$ cat src/rtl/wm_embed_sequencer.sv
// Watermark embed sequencer: walks the image in raster order, reading each pixel and
// its watermark bit, replacing the pixel LSB with that bit, and writing the pixel back.
module wm_embed_sequencer #(
    parameter int ROWS  = 8,
    parameter int COLS  = 8,
    parameter int ROW_W = 3,
    parameter int COL_W = 3,
    parameter int PIX_W = 8
) (
    input  logic             clk,
    input  logic             rst_n,
    input  logic             start,
    output logic [ROW_W-1:0] row_signal,
    output logic [COL_W-1:0] col_signal,
    output logic             IM_RD_WRn,
    output logic             WM_RD_WRn,
    input  logic [PIX_W-1:0] IM_data_in,
    input  logic             WM_data_in,
    output logic [PIX_W-1:0] Reg_IM_data_out,
    output logic             done
);

    typedef enum logic [1:0] {
        S_IDLE,
        S_READ,
        S_EMBED,
        S_WRITE
    } state_t;

    localparam logic [ROW_W-1:0] ROW_LAST = ROW_W'(ROWS - 1);
    localparam logic [COL_W-1:0] COL_LAST = COL_W'(COLS - 1);

    state_t           state_q, state_d;
    logic [ROW_W-1:0] row_q, row_d;
    logic [COL_W-1:0] col_q, col_d;
    logic [PIX_W-1:0] data_q, data_d;
    logic             done_q, done_d;
    logic             im_rd_wrn_q, im_rd_wrn_d;

    // The pixel LSB is always overwritten by the watermark bit.
    logic unused_pix_lsb;
    assign unused_pix_lsb = IM_data_in[0];

    always_comb begin
        // NOTE: every variable gets a default before the case so no path leaves it unassigned (no latches).
        state_d = state_q;
        row_d   = row_q;
        col_d   = col_q;
        data_d  = data_q;
        unique case (state_q)
            S_IDLE: begin
                if (start) begin
                    state_d = S_READ;
                    row_d   = '0;
                    col_d   = '0;
                end
            end
            S_READ: state_d = S_EMBED;
            S_EMBED: begin
                data_d  = {IM_data_in[PIX_W-1:1], WM_data_in};
                state_d = S_WRITE;
            end
            S_WRITE: begin
                // Wrap is explicit at the last index so odd sizes never address past the end.
                if (col_q != COL_LAST) begin
                    col_d   = col_q + COL_W'(1);
                    state_d = S_READ;
                end else if (row_q != ROW_LAST) begin
                    col_d   = '0;
                    row_d   = row_q + ROW_W'(1);
                    state_d = S_READ;
                end else begin
                    col_d   = '0;
                    row_d   = '0;
                    state_d = S_IDLE;
                end
            end
            default: state_d = S_IDLE;
        endcase
        // Strobes are decoded from the next state so they leave the flops glitch-free.
        done_d      = (state_d == S_IDLE);
        im_rd_wrn_d = (state_d != S_WRITE);
    end

    always_ff @(posedge clk) begin
        // NOTE: sequential state uses non-blocking assignments so all flops update together.
        if (!rst_n) begin
            state_q     <= S_IDLE;
            row_q       <= '0;
            col_q       <= '0;
            data_q      <= '0;
            done_q      <= 1'b1;
            im_rd_wrn_q <= 1'b1;
        end else begin
            state_q     <= state_d;
            row_q       <= row_d;
            col_q       <= col_d;
            data_q      <= data_d;
            done_q      <= done_d;
            im_rd_wrn_q <= im_rd_wrn_d;
        end
    end

    assign row_signal      = row_q;
    assign col_signal      = col_q;
    assign IM_RD_WRn       = im_rd_wrn_q;
    assign WM_RD_WRn       = 1'b1;
    assign Reg_IM_data_out = data_q;
    assign done            = done_q;

endmodule

$ cat config.mk
export PLATFORM = ihp-sg13g2
export DESIGN_NAME = wm_embed_sequencer
export DESIGN_NICKNAME = d
export VERILOG_FILES = /design/src/rtl/wm_embed_sequencer.sv
export SDC_FILE = /design/constraint.sdc
export NUM_CORES = 1
export LEC_CHECK = 0
export BUFFER_PORTS_ARGS = -buffer_cell sg13g2_buf_2
export CELL_PAD_IN_SITES_DETAIL_PLACEMENT = 1
export CELL_PAD_IN_SITES_GLOBAL_PLACEMENT = 1
export CORE_AREA = 20 20 83 86
export CTS_BUF_LIST = sg13g2_buf_4
export CTS_CLUSTER_SIZE = 4
export DETAILED_ROUTE_END_ITERATION = 8
export DIE_AREA = 0 0 103 106
export GPL_TIMING_DRIVEN = 1
export PLACE_DENSITY = 0.77
export SKIP_CTS_REPAIR_TIMING = 1
export SLEW_MARGIN = 20
export SYNTH_ARGS = -nofsm -noshare
export SYNTH_HDL_FRONTEND = slang
export SYNTH_SLANG_ARGS = --single-unit
$ cat constraint.sdc
create_clock -name clk -period 1.1 [get_ports clk]
set_clock_uncertainty 0.05 [all_clocks]
set_input_delay 0.165 -clock clk [delete_from_list [all_inputs] [get_ports clk]]
set_output_delay 0.165 -clock clk [all_outputs]
set_load 0.03 [all_outputs]
Yosys cells after proc, flatten, opt, wreduce, memory -nomap -nowiden:

Index checks and enable logic that the tools add are counted.

* register bits after elaboration: 18
* RAM bits: 0
* latch bits: 0
* output and inout bits: 17
* bits in read-only memories: 0
* memories kept: 0
* input bits: 12
* word-level logic and storage cells: 31

* shift operators: 0
* equal/unequal tests: 8
* bitwise logic cells: 0
* reduce and logical (&&, ||, !) cells: 5
* multipliers: 0
* add/subtract/negate cells: 2
* div/mod/pow operators: 0
* magnitude comparators: 0
* muxes and demuxes: 10

Operators with widths (number)
* 3-bit 2-to-1 mux: 4
* 3-bit case mux with 2 select lines: 2
* 2-bit case mux with 4 select lines: 1
* 3-bit by 1-bit adder with 3-bit output, second input constant: 2
* 2-bit != test, second input constant: 3
* 3-bit != test, second input constant: 2
* 2-bit == test, second input constant: 2
* 2-bit logical NOT: 2
* 3-bit AND reduction: 1
* 2-bit by 1-bit == test with 1-bit output, second input constant: 1
* 1-bit 2-to-1 mux: 2
* 2-bit 2-to-1 mux: 1
* 2-bit AND reduction: 1
* 2-bit nonzero test: 1

Longest topological paths before layout:

Gate-level depths: netlist of the first run.

* depth in word-level cells: 5
* mapped depth: 5
* mapped depth without buffers: 4

Worst setup path before layout of the first run:

OpenSTA, ideal clock, no wires.

* kind: flip-flop to flip-flop
* start: register col_q[0] (netlist: col_signal[0])
* end: register row_q[1] (netlist: row_signal[1])
* path buffers: 0
* data required time: 928 ps
* period minus slack after synthesis: 1006 ps
* cell stages (with the launch flop): 5
* data arrival time: 834 ps
* setup time: 122 ps
* path slack: 94 ps
* cells stage by stage: dfrbpq_1 and3_1 nand4_1 nor2b_1 mux2_1

* longest elaborated chain between the ends: 3

Ends and longest elaborated chain
* start: declaration: line 35 `logic [COL_W-1:0] col_q, col_d;`
* start signal: assignment: line 97 `col_q <= col_d;`
* 3-bit != test: line 65 `if (col_q != COL_LAST) begin`
* 2-bit != test (no line)
* 3-bit AND reduction (no line)
* end signal: assignment: line 96 `row_q <= row_d;`
* end: declaration: line 34 `logic [ROW_W-1:0] row_q, row_d;`

No other way between the ends.
A chain may end at the register's enable or synchronous reset.

Final worst setup path of the first run:

* start: register state_q[1]
* end: register row_q[1] (netlist: row_signal[1])

* longest elaborated chain between the ends: 3
* elaborated cells on any way between the ends: 7
* those cells by class: 3 x eq/ne; 1 x mux; 3 x reduce/logical

Ends and longest elaborated chain
* start: declaration: line 33 `state_t state_q, state_d;`
* start signal: assignment: line 95 `state_q <= state_d;`
* 2-bit == test / 2-bit logical NOT (equally long branches): line 50 `unique case (state_q)`
* 2-bit != test (no line) / 2-bit nonzero test (equally long branches)
* 3-bit AND reduction (no line)

Parallel ways exist; a longest one is shown, timed or not.

==> results_dict.tcl, run 1 <==
set metrics [dict create \
    outcome "finished, final reports clean" \
    postSynthAreaPerCell_um2 19.13 \
    yosysTopAreaCellShare 0.5691 \
    hold_depth 2 \
    worst-path-stages 4 \
    first_pass_iters 3 \
    nWellTaps 0 \
    cp-start-kind "register" \
    fp.dieW_um 103 \
    sw_frac_of_total 0.1767 \
    synth_top_flop_cell "dfrbpq_1" \
    synth_area_leaders "dfrbpq_1 (57%), mux2_1 (11%), and2_1 (5.3%), a21oi_1 (4.1%), o21ai_1 (2.9%)" \
    finalSetupTns_ns 0 \
    htree_levels 2 \
    p_leak_nw 105.1 \
    p_sw_mw 0.2485 \
    nFillCells 268 \
    tightest_slew_ns 0.2162 \
    fanout_violations 0 \
    dieArea_um2 10920 \
    grt_pass1_vias 750 \
    grt_pass1_wl_mm 4.586 \
    p_int_mw 1.158 \
    routed_wl_mm 3.009 \
    period_minus_slack_ns 0.9576 \
    numPortBuffers 26 \
    rsz0062_at_grt "no" \
    maxSlewViolCount 0 \
    grt_use_total 0.04055 \
    gr-max-usage-layer "Metal2" \
    crit_path_end_kind "register" \
    rows 16 \
    fin_crit_sh 0.8705 \
    slowest_delay_ns 0.22 \
    yosysMostFrequentCell "dfrbpq_1" \
    synth_cell_types 23 \
    setup_viol 0 \
    root_buffer "buf_4" \
    grt_use_metal2 0.1090 \
    dieHeight_um 106 \
    via_per_inst 4.949 \
    r2r_slack_ns 0.14 \
    yosysSeqAreaShare 0.5691 \
    ant_nets 0 \
    path_buf_inv 1 \
    drive_gt1_frac 0.2500 \
    crit_arrival_ns 0.98 \
    pre_cts_ws_ns 0.1481 \
    fin_nets 148 \
    post-route-util 0.5317 \
    fin_ws_ns 0.1425 \
    cts_tree "done" \
    gr-usage-metal3 0.06057 \
    ir_drop_v 0.005654 \
    global_route.usage.metal4 0 \
    grt_max_degree 9 \
    io_pins 29 \
    synth_warnings 1 \
    synth_cells 81 \
    min_path_type "input pin to register" \
    finalHoldViolations 0 \
    antenna_cells 0 \
    vias 673 \
    cts-buffers-inserted 5 \
    drv_cap 0 \
    core_um2 3774 \
    drcViolationCount 0 \
    crit_family "simple AND/OR/NAND/NOR gates" \
    post_drt_wl_per_cell_um 22.13 \
    max_freq_ghz 1.044 \
    clkPwrFrac 0.231 \
    p_seq_frac 0.660 \
    yosys.area.top_type "dfrbpq_1" \
    critPathMaxFanout 6 \
    synth_area_um2 1549 \
    worstSetupPathType "register to register" \
    cts.sinks 18 \
    gp_congestion 0.4809 \
    comb_power_share 0.109 \
    clock_latency_ns 0.19 \
    clk_path_buf_depth 2 \
    dp_hpwl_mm 2.458 \
    slew_headroom 0.9138 \
    synthTopCellsByCount "dfrbpq_1 (18), and2_1 (9), mux2_1 (9)" \
    start_util 0.4106 \
    cp.required_ns 1.12 \
    synth_seq_cells 18 \
    cp_slowest_cell "dfrbpq_1" \
    powerDensity_nw_per_um2 700.8 \
    clkTransAtPathRegs_ns 0.04 \
    grt_antenna_before_repair 0 \
    cp_cell_sequence "buf_1, nand4_1, nor2b_1, mux2_1" \
    grt_overflow_total 0 \
    rr_worst_depth 4 \
    drt_iter0_drc 59 \
    area_growth_pct 29.51 \
]
==> layout by cell type, fill, tap and decap left out, types with 2 or more instances in the layout <==
cell type   n
o21ai_1     5
inv_1       4
nor2_1      6
nand2_1     2
a21oi_1     7
and2_1      9
buf_1       7
mux2_1      9
nand4_1     3
tiehi      19
nor3_1      2
buf_2      27
nand3_1     3
xor2_1      2
dfrbpq_1   18
buf_4       5
nand2b_1    2
==> path summary, 6_finish.rpt <==
kind                    startpoint                         endpoint
max reg2reg  state_q[1]$_SDFF_PN0_       row_signal[1]$_SDFFE_PN0P_
min                          rst_n  Reg_IM_data_out[0]$_SDFFE_PN0P_
min reg2reg  state_q[0]$_SDFF_PN0_             IM_RD_WRn$_SDFF_PN1_
max          state_q[1]$_SDFF_PN0_       row_signal[1]$_SDFFE_PN0P_
==> power groups by stage <==
stage          sequential (mW)  combinational (mW)  clock [mW]
2_1_floorplan            0.959              0.0910           0
3_3_place_gp             0.937               0.152           0
3_5_place_dp             0.939               0.155           0
4_1_cts                  0.928               0.156       0.335
5_1_grt                  0.929               0.169       0.367
6_report                 0.928               0.154       0.324
==> state kept, by name, summed over array words and instances, names as in the netlist <==
register	cells
state_q	2
Reg_IM_data_out	8
done	1
col_signal	3
row_signal	3
IM_RD_WRn	1
==> layout make-up <==
cell class,instances,area (um2),share of cell area
Tie cell,19,137.9,0.06872
Timing Repair Buffer,34,295.7,0.1474
Clock inverter,2,10.89,0.005425
Inverter,3,18.14,0.009042
Multi-Input combinational cell,55,589.7,0.2939
Clock buffer,5,72.58,0.03617
Sequential cell,18,881.8,0.4394
==> kinds of logic after synthesis <==
family | synth area share
mux | 0.1054
compound gates | 0.07026
xor+xnor | 0.01874
buf+inv | 0.04567
flops | 0.5691
simple gates | 0.1862
other cells | 0.004684
==> metal layers <==
layer   vias up  wire length [um]  part of all wire
Metal5        -                 0                 0
Metal4        0                13            0.0043
Metal3        4              1248              0.41
Metal2      290              1747              0.58
Metal1      379                 -                 -
==> per-stage QoR <==
stage               cells  area [um2]  total power [mW]  hold slack [ns]
finish                136        2007             1.406           0.1362
global route          136        2007             1.464           0.1440
CTS                   136        2007             1.419           0.1392
detailed placement    129        1923             1.094           0.2654
global placement      129        1923             1.090           0.2584
floorplan              99        1680             1.050           0.2492
Power figures use the tool's default switching activity.
==> run 2: changes to the inputs <==
--- a/constraint.sdc
+++ b/constraint.sdc
@@ -4,2 +4,2 @@
 set_output_delay 0.165 -clock clk [all_outputs]
-set_load 0.03 [all_outputs]
+set_load 0.1 [all_outputs]
==> run 2 against run 1 <==
Net effect: sequential share of layout area increased by 0.35 points; fmax decreased by 2.9%; cell count decreased by 0.74%; first-iteration DRC count decreased by 10%; via count decreased by 0.30%; sequential cell count unchanged; non-clock buffer count decreased by 2; total power increased by 5.0%; die area unchanged; largest power group unchanged.
==> results_dict.tcl, run 2 (synthesized netlist as in run 1, its figures left out) <==
set metrics [dict create \
    fin_ws_ns 0.1142 \
    grt_use_total 0.03901 \
    crit_path_end_kind "register" \
    largest_reg_flops 8 \
    maxSlewViolCount 0 \
    instances_no_fill 135 \
    cp.required_ns 1.12 \
    power.total_mw 1.477 \
    drive_gt1_frac 0.2741 \
    crit_arrival_ns 1.00 \
    tightest_slew_ns 0.2181 \
    antenna_cells 0 \
    worstSetupPathType "register to register" \
    routed_wl_mm 2.890 \
    setup_viol 0 \
    drcViolationCount 0 \
    seq_area_um2 887.2 \
    powerDensity_nw_per_um2 737.2 \
    drt_iter0_drc 53 \
    nFillCells 276 \
    first_pass_iters 3 \
    gp_congestion 0.4779 \
    fin_crit_sh 0.8962 \
    cts_tree "done" \
    fin_nets 146 \
    cp_cell_sequence "and3_1, nand4_1, nor2b_1, mux2_1" \
    dp.cells 127 \
    finalSetupTns_ns 0 \
    grt_pass1_vias 765 \
    ant_nets 0 \
    final_cell_mix "buf_2 (27), tiehi (19), dfrbpq_1 (15)" \
    nWellTaps 0 \
    drv_cap 0 \
    fanout_violations 0 \
    final_common_cell "buf_2" \
    post_drt_wl_per_cell_um 21.41 \
    multiInputGateArea_um2 589.7 \
    cp-start-kind "register" \
    wl_metal4_um 2 \
    core_um2 3774 \
    clock_latency_ns 0.18 \
    crit_family "simple AND/OR/NAND/NOR gates" \
    cts.sinks 18 \
    io_pins 29 \
    finalHoldViolations 0 \
    grt_max_degree 9 \
    dieArea_um2 10920 \
    htree_levels 2 \
    grt_overflow_total 0 \
    numPortBuffers 26 \
    cts-buffers-inserted 5 \
    vias 671 \
    outcome "finished, final reports clean" \
    area_growth_pct 29.27 \
    dieHeight_um 106 \
    critPathMaxFanout 6 \
    pre_cts_ws_ns 0.1400 \
    via_per_inst 4.970 \
    min_path_type "input pin to register" \
    slew_headroom 0.9130 \
    rows 16 \
    max_freq_ghz 1.014 \
    clkTransAtPathRegs_ns 0.04 \
    ir_drop_v 0.007218 \
    p_leak_nw 104.4 \
    root_buffer "buf_4" \
    wl_metal3_mm 1.279 \
    grt_antenna_before_repair 0 \
    start_util 0.4106 \
    dp_hpwl_mm 2.358 \
    drt-metal2-wl_mm 1.608 \
    slowest_delay_ns 0.22 \
    fp.dieW_um 103 \
    grt_pass1_wl_mm 4.564 \
    cp_slowest_cell "dfrbpq_2" \
    path_buf_inv 0 \
    clk_path_buf_depth 2 \
    rsz0062_at_grt "no" \
    period_minus_slack_ns 0.9858 \
]
[run 2: cell types whose count changed in the layout (fill, tap and decap cells not counted), sizes merged]
cell	delta
inv	+1
buf	-2
[run 2: stage by stage]
stage | utilization | hold slack [ns] | area [um2]
final | 0.5308 | 0.1377 | 2003
after global routing | 0.5308 | 0.1390 | 2003
after CTS | 0.5308 | 0.1376 | 2003
after detailed placement | 0.5072 | 0.2614 | 1914
after global placement | 0.5072 | 0.2593 | 1914
after floorplan | - | 0.2493 | 1686
[run 2: worst register-to-register path: stages, from the launching register on]
cell,delay (ns)
dfrbpq_2,0.22
and3_1,0.16
nand4_1,0.20
nor2b_1,0.12
mux2_1,0.12
[run 2: final timing paths]
path / startpoint / endpoint / slack [ns] / depth (start not counted)
hold / removal: rst_n / Reg_IM_data_out[1]$_SDFFE_PN0P_ / 0.14 / 2
setup / recovery: col_signal[0]$_SDFFE_PN0P_ / row_signal[1]$_SDFFE_PN0P_ / 0.11 / 4
hold reg to reg: state_q[0]$_SDFF_PN0_ / IM_RD_WRn$_SDFF_PN1_ / 0.28 / 2
setup reg to reg: col_signal[0]$_SDFFE_PN0P_ / row_signal[1]$_SDFFE_PN0P_ / 0.11 / 4
[run 2: area by class of cell]
class / count / share of cell area
flip-flops and latches: 18 / 0.4429
clock inverters: 3 / 0.008152
tie cells: 19 / 0.06884
clock buffers: 5 / 0.03623
inverters: 3 / 0.009058
multi-input cells: 55 / 0.2944
repair buffers: 32 / 0.1404
[run 2: metal layers]
| layer | GRT usage | vias up | part of all wire |
|---|---|---|---|
| Metal1 | - | 375 | - |
| Metal2 | 0.09609 | 294 | 0.56 |
| Metal3 | 0.06452 | 2 | 0.44 |
| Metal4 | 0 | 0 | 0.00069 |
| Metal5 | 0 | - | 0 |
[run 2: power breakdown]
part	internal (mW)	switching [mW]	total, mW
Sequential	0.919	0.0106	0.929
Clock	0.175	0.157	0.333
Combinational	0.0672	0.148	0.215
==> run 3: changes to the inputs <==
Settings changed: PLACE_DENSITY 0.77 to 0.76.
==> run 3 against run 2 <==
Net effect: non-clock buffer count down 1; sequential power up 0.4%; routed wire length up 2.8%; total power down 0.14%; design area decreased by 0.36%; critical path type unchanged; critical endpoint unchanged; clock power hardly changed; count of clock-buffer cells in the layout unchanged; worst setup slack gained 0.026 ns; sequential cell count stayed put; highest routed layer unchanged; sequential share of layout area rose by 0.16 points.
==> results_dict.tcl, run 3 (synthesized netlist as in run 1, its figures left out) <==
set metrics [dict create \
    outcome "finished, final reports clean" \
    tightest_slew_ns 0.2403 \
    drt_iter0_drc 26 \
    root_buffer "buf_4" \
    first_pass_iters 4 \
    period_minus_slack_ns 0.9598 \
    finalHoldViolations 0 \
    cp-start-kind "register" \
    post_drt_wl_per_cell_um 22.16 \
    wl_metal4_um 32 \
    antenna_cells 0 \
    p_leak_nw 107.9 \
    grt_antenna_before_repair 0 \
    fp.dieW_um 103 \
    wl_metal3_mm 1.334 \
    cp_cell_sequence "and3_1, nand4_1, nor2b_1, mux2_1" \
    dp_hpwl_mm 2.388 \
    routed_wl_mm 2.970 \
    drive_gt1_frac 0.2761 \
    cts_tree "done" \
    via_per_inst 5.164 \
    grt_pass1_wl_mm 4.392 \
    htree_levels 2 \
    cp_slowest_cell "dfrbpq_2" \
    io_pins 29 \
    pre_cts_ws_ns 0.1413 \
    final_common_cell "buf_2" \
    clk_path_buf_depth 2 \
    critPathMaxFanout 6 \
    gp_congestion 0.4781 \
    start_util 0.4106 \
    rsz0062_at_grt "no" \
    dieArea_um2 10920 \
    fin_nets 145 \
    max_freq_ghz 1.042 \
    core_um2 3774 \
    nWellTaps 0 \
    clkTransAtPathRegs_ns 0.04 \
    path_buf_inv 0 \
    vias 692 \
    rows 16 \
    clock_latency_ns 0.19 \
    drcViolationCount 0 \
    setup_viol 0 \
    area_growth_pct 28.81 \
    numPortBuffers 26 \
    slowest_delay_ns 0.22 \
    grt_use_total 0.03872 \
    ant_nets 0 \
    fanout_violations 0 \
    dieHeight_um 106 \
    power.total_mw 1.475 \
    min_path_type "input pin to register" \
    post-route-util 0.5288 \
    cts-buffers-inserted 5 \
    final_cell_mix "buf_2 (27), tiehi (19), dfrbpq_1 (15)" \
    grt_pass1_vias 726 \
    finalSetupTns_ns 0 \
    drt-metal2-wl_mm 1.602 \
    largest_reg_flops 8 \
    fin_ws_ns 0.1402 \
    drv_cap 0 \
    grt_max_degree 9 \
    crit_path_end_kind "register" \
    powerDensity_nw_per_um2 738.8 \
    fin_crit_sh 0.8726 \
    ir_drop_v 0.003939 \
    cts.sinks 18 \
    crit_arrival_ns 0.98 \
    cp.required_ns 1.12 \
    grt_overflow_total 0 \
    r2r_slack_ns 0.14 \
    maxSlewViolCount 0 \
    worstSetupPathType "register to register" \
    crit_family "simple AND/OR/NAND/NOR gates" \
    slew_headroom 0.9042 \
]
run 3: cell types whose count changed in the layout (fill, tap and decap cells not counted), sizes merged:
cell | previous run | this run
buf | 37 | 36
run 3: layout make-up:
cell class                 instances  area (um2)
sequential                        18       887.2
inverter                           3       18.14
tie                               19       137.9
clock inverter                     3       16.33
fill                             260        1778
multi-input combinational         55       589.7
clock buffer                       5       72.58
timing repair buffer              31       274.0
run 3: per-layer routing:
layer	global-route usage	up-vias	part of all wire
Metal1	-	375	-
Metal2	0.09747	307	0.54
Metal3	0.06254	10	0.45
Metal4	0	0	0.011
Metal5	0	-	0
run 3: worst register-to-register path, stage by stage, from the launching register on:
cell and delay, ns:
dfrbpq_2 0.22, and3_1 0.17, nand4_1 0.18, nor2b_1 0.11
mux2_1 0.12
run 3: through the flow:
step	hold WS, ns	cell area (um2)	cells
2_1_floorplan	0.2493	1686	99
3_3_place_gp	0.2660	1907	126
3_5_place_dp	0.2808	1907	126
4_1_cts	0.1339	1996	134
5_1_grt	0.1299	1996	134
6_report	0.1339	1996	134
run 3: worst paths after layout:
check | cells after the start | endpoint | startpoint
max | 4 | row_signal[1]$_SDFFE_PN0P_ | col_signal[0]$_SDFFE_PN0P_
min | 2 | Reg_IM_data_out[0]$_SDFFE_PN0P_ | rst_n
max reg2reg | 4 | row_signal[1]$_SDFFE_PN0P_ | col_signal[0]$_SDFFE_PN0P_
min reg2reg | 2 | state_q[1]$_SDFF_PN0_ | state_q[1]$_SDFF_PN0_
run 3: where the power goes:
group          switching (mW)  internal (mW)  total (mW)
clock                   0.156          0.175       0.331
sequential             0.0143          0.919       0.933
combinational           0.144         0.0659       0.210
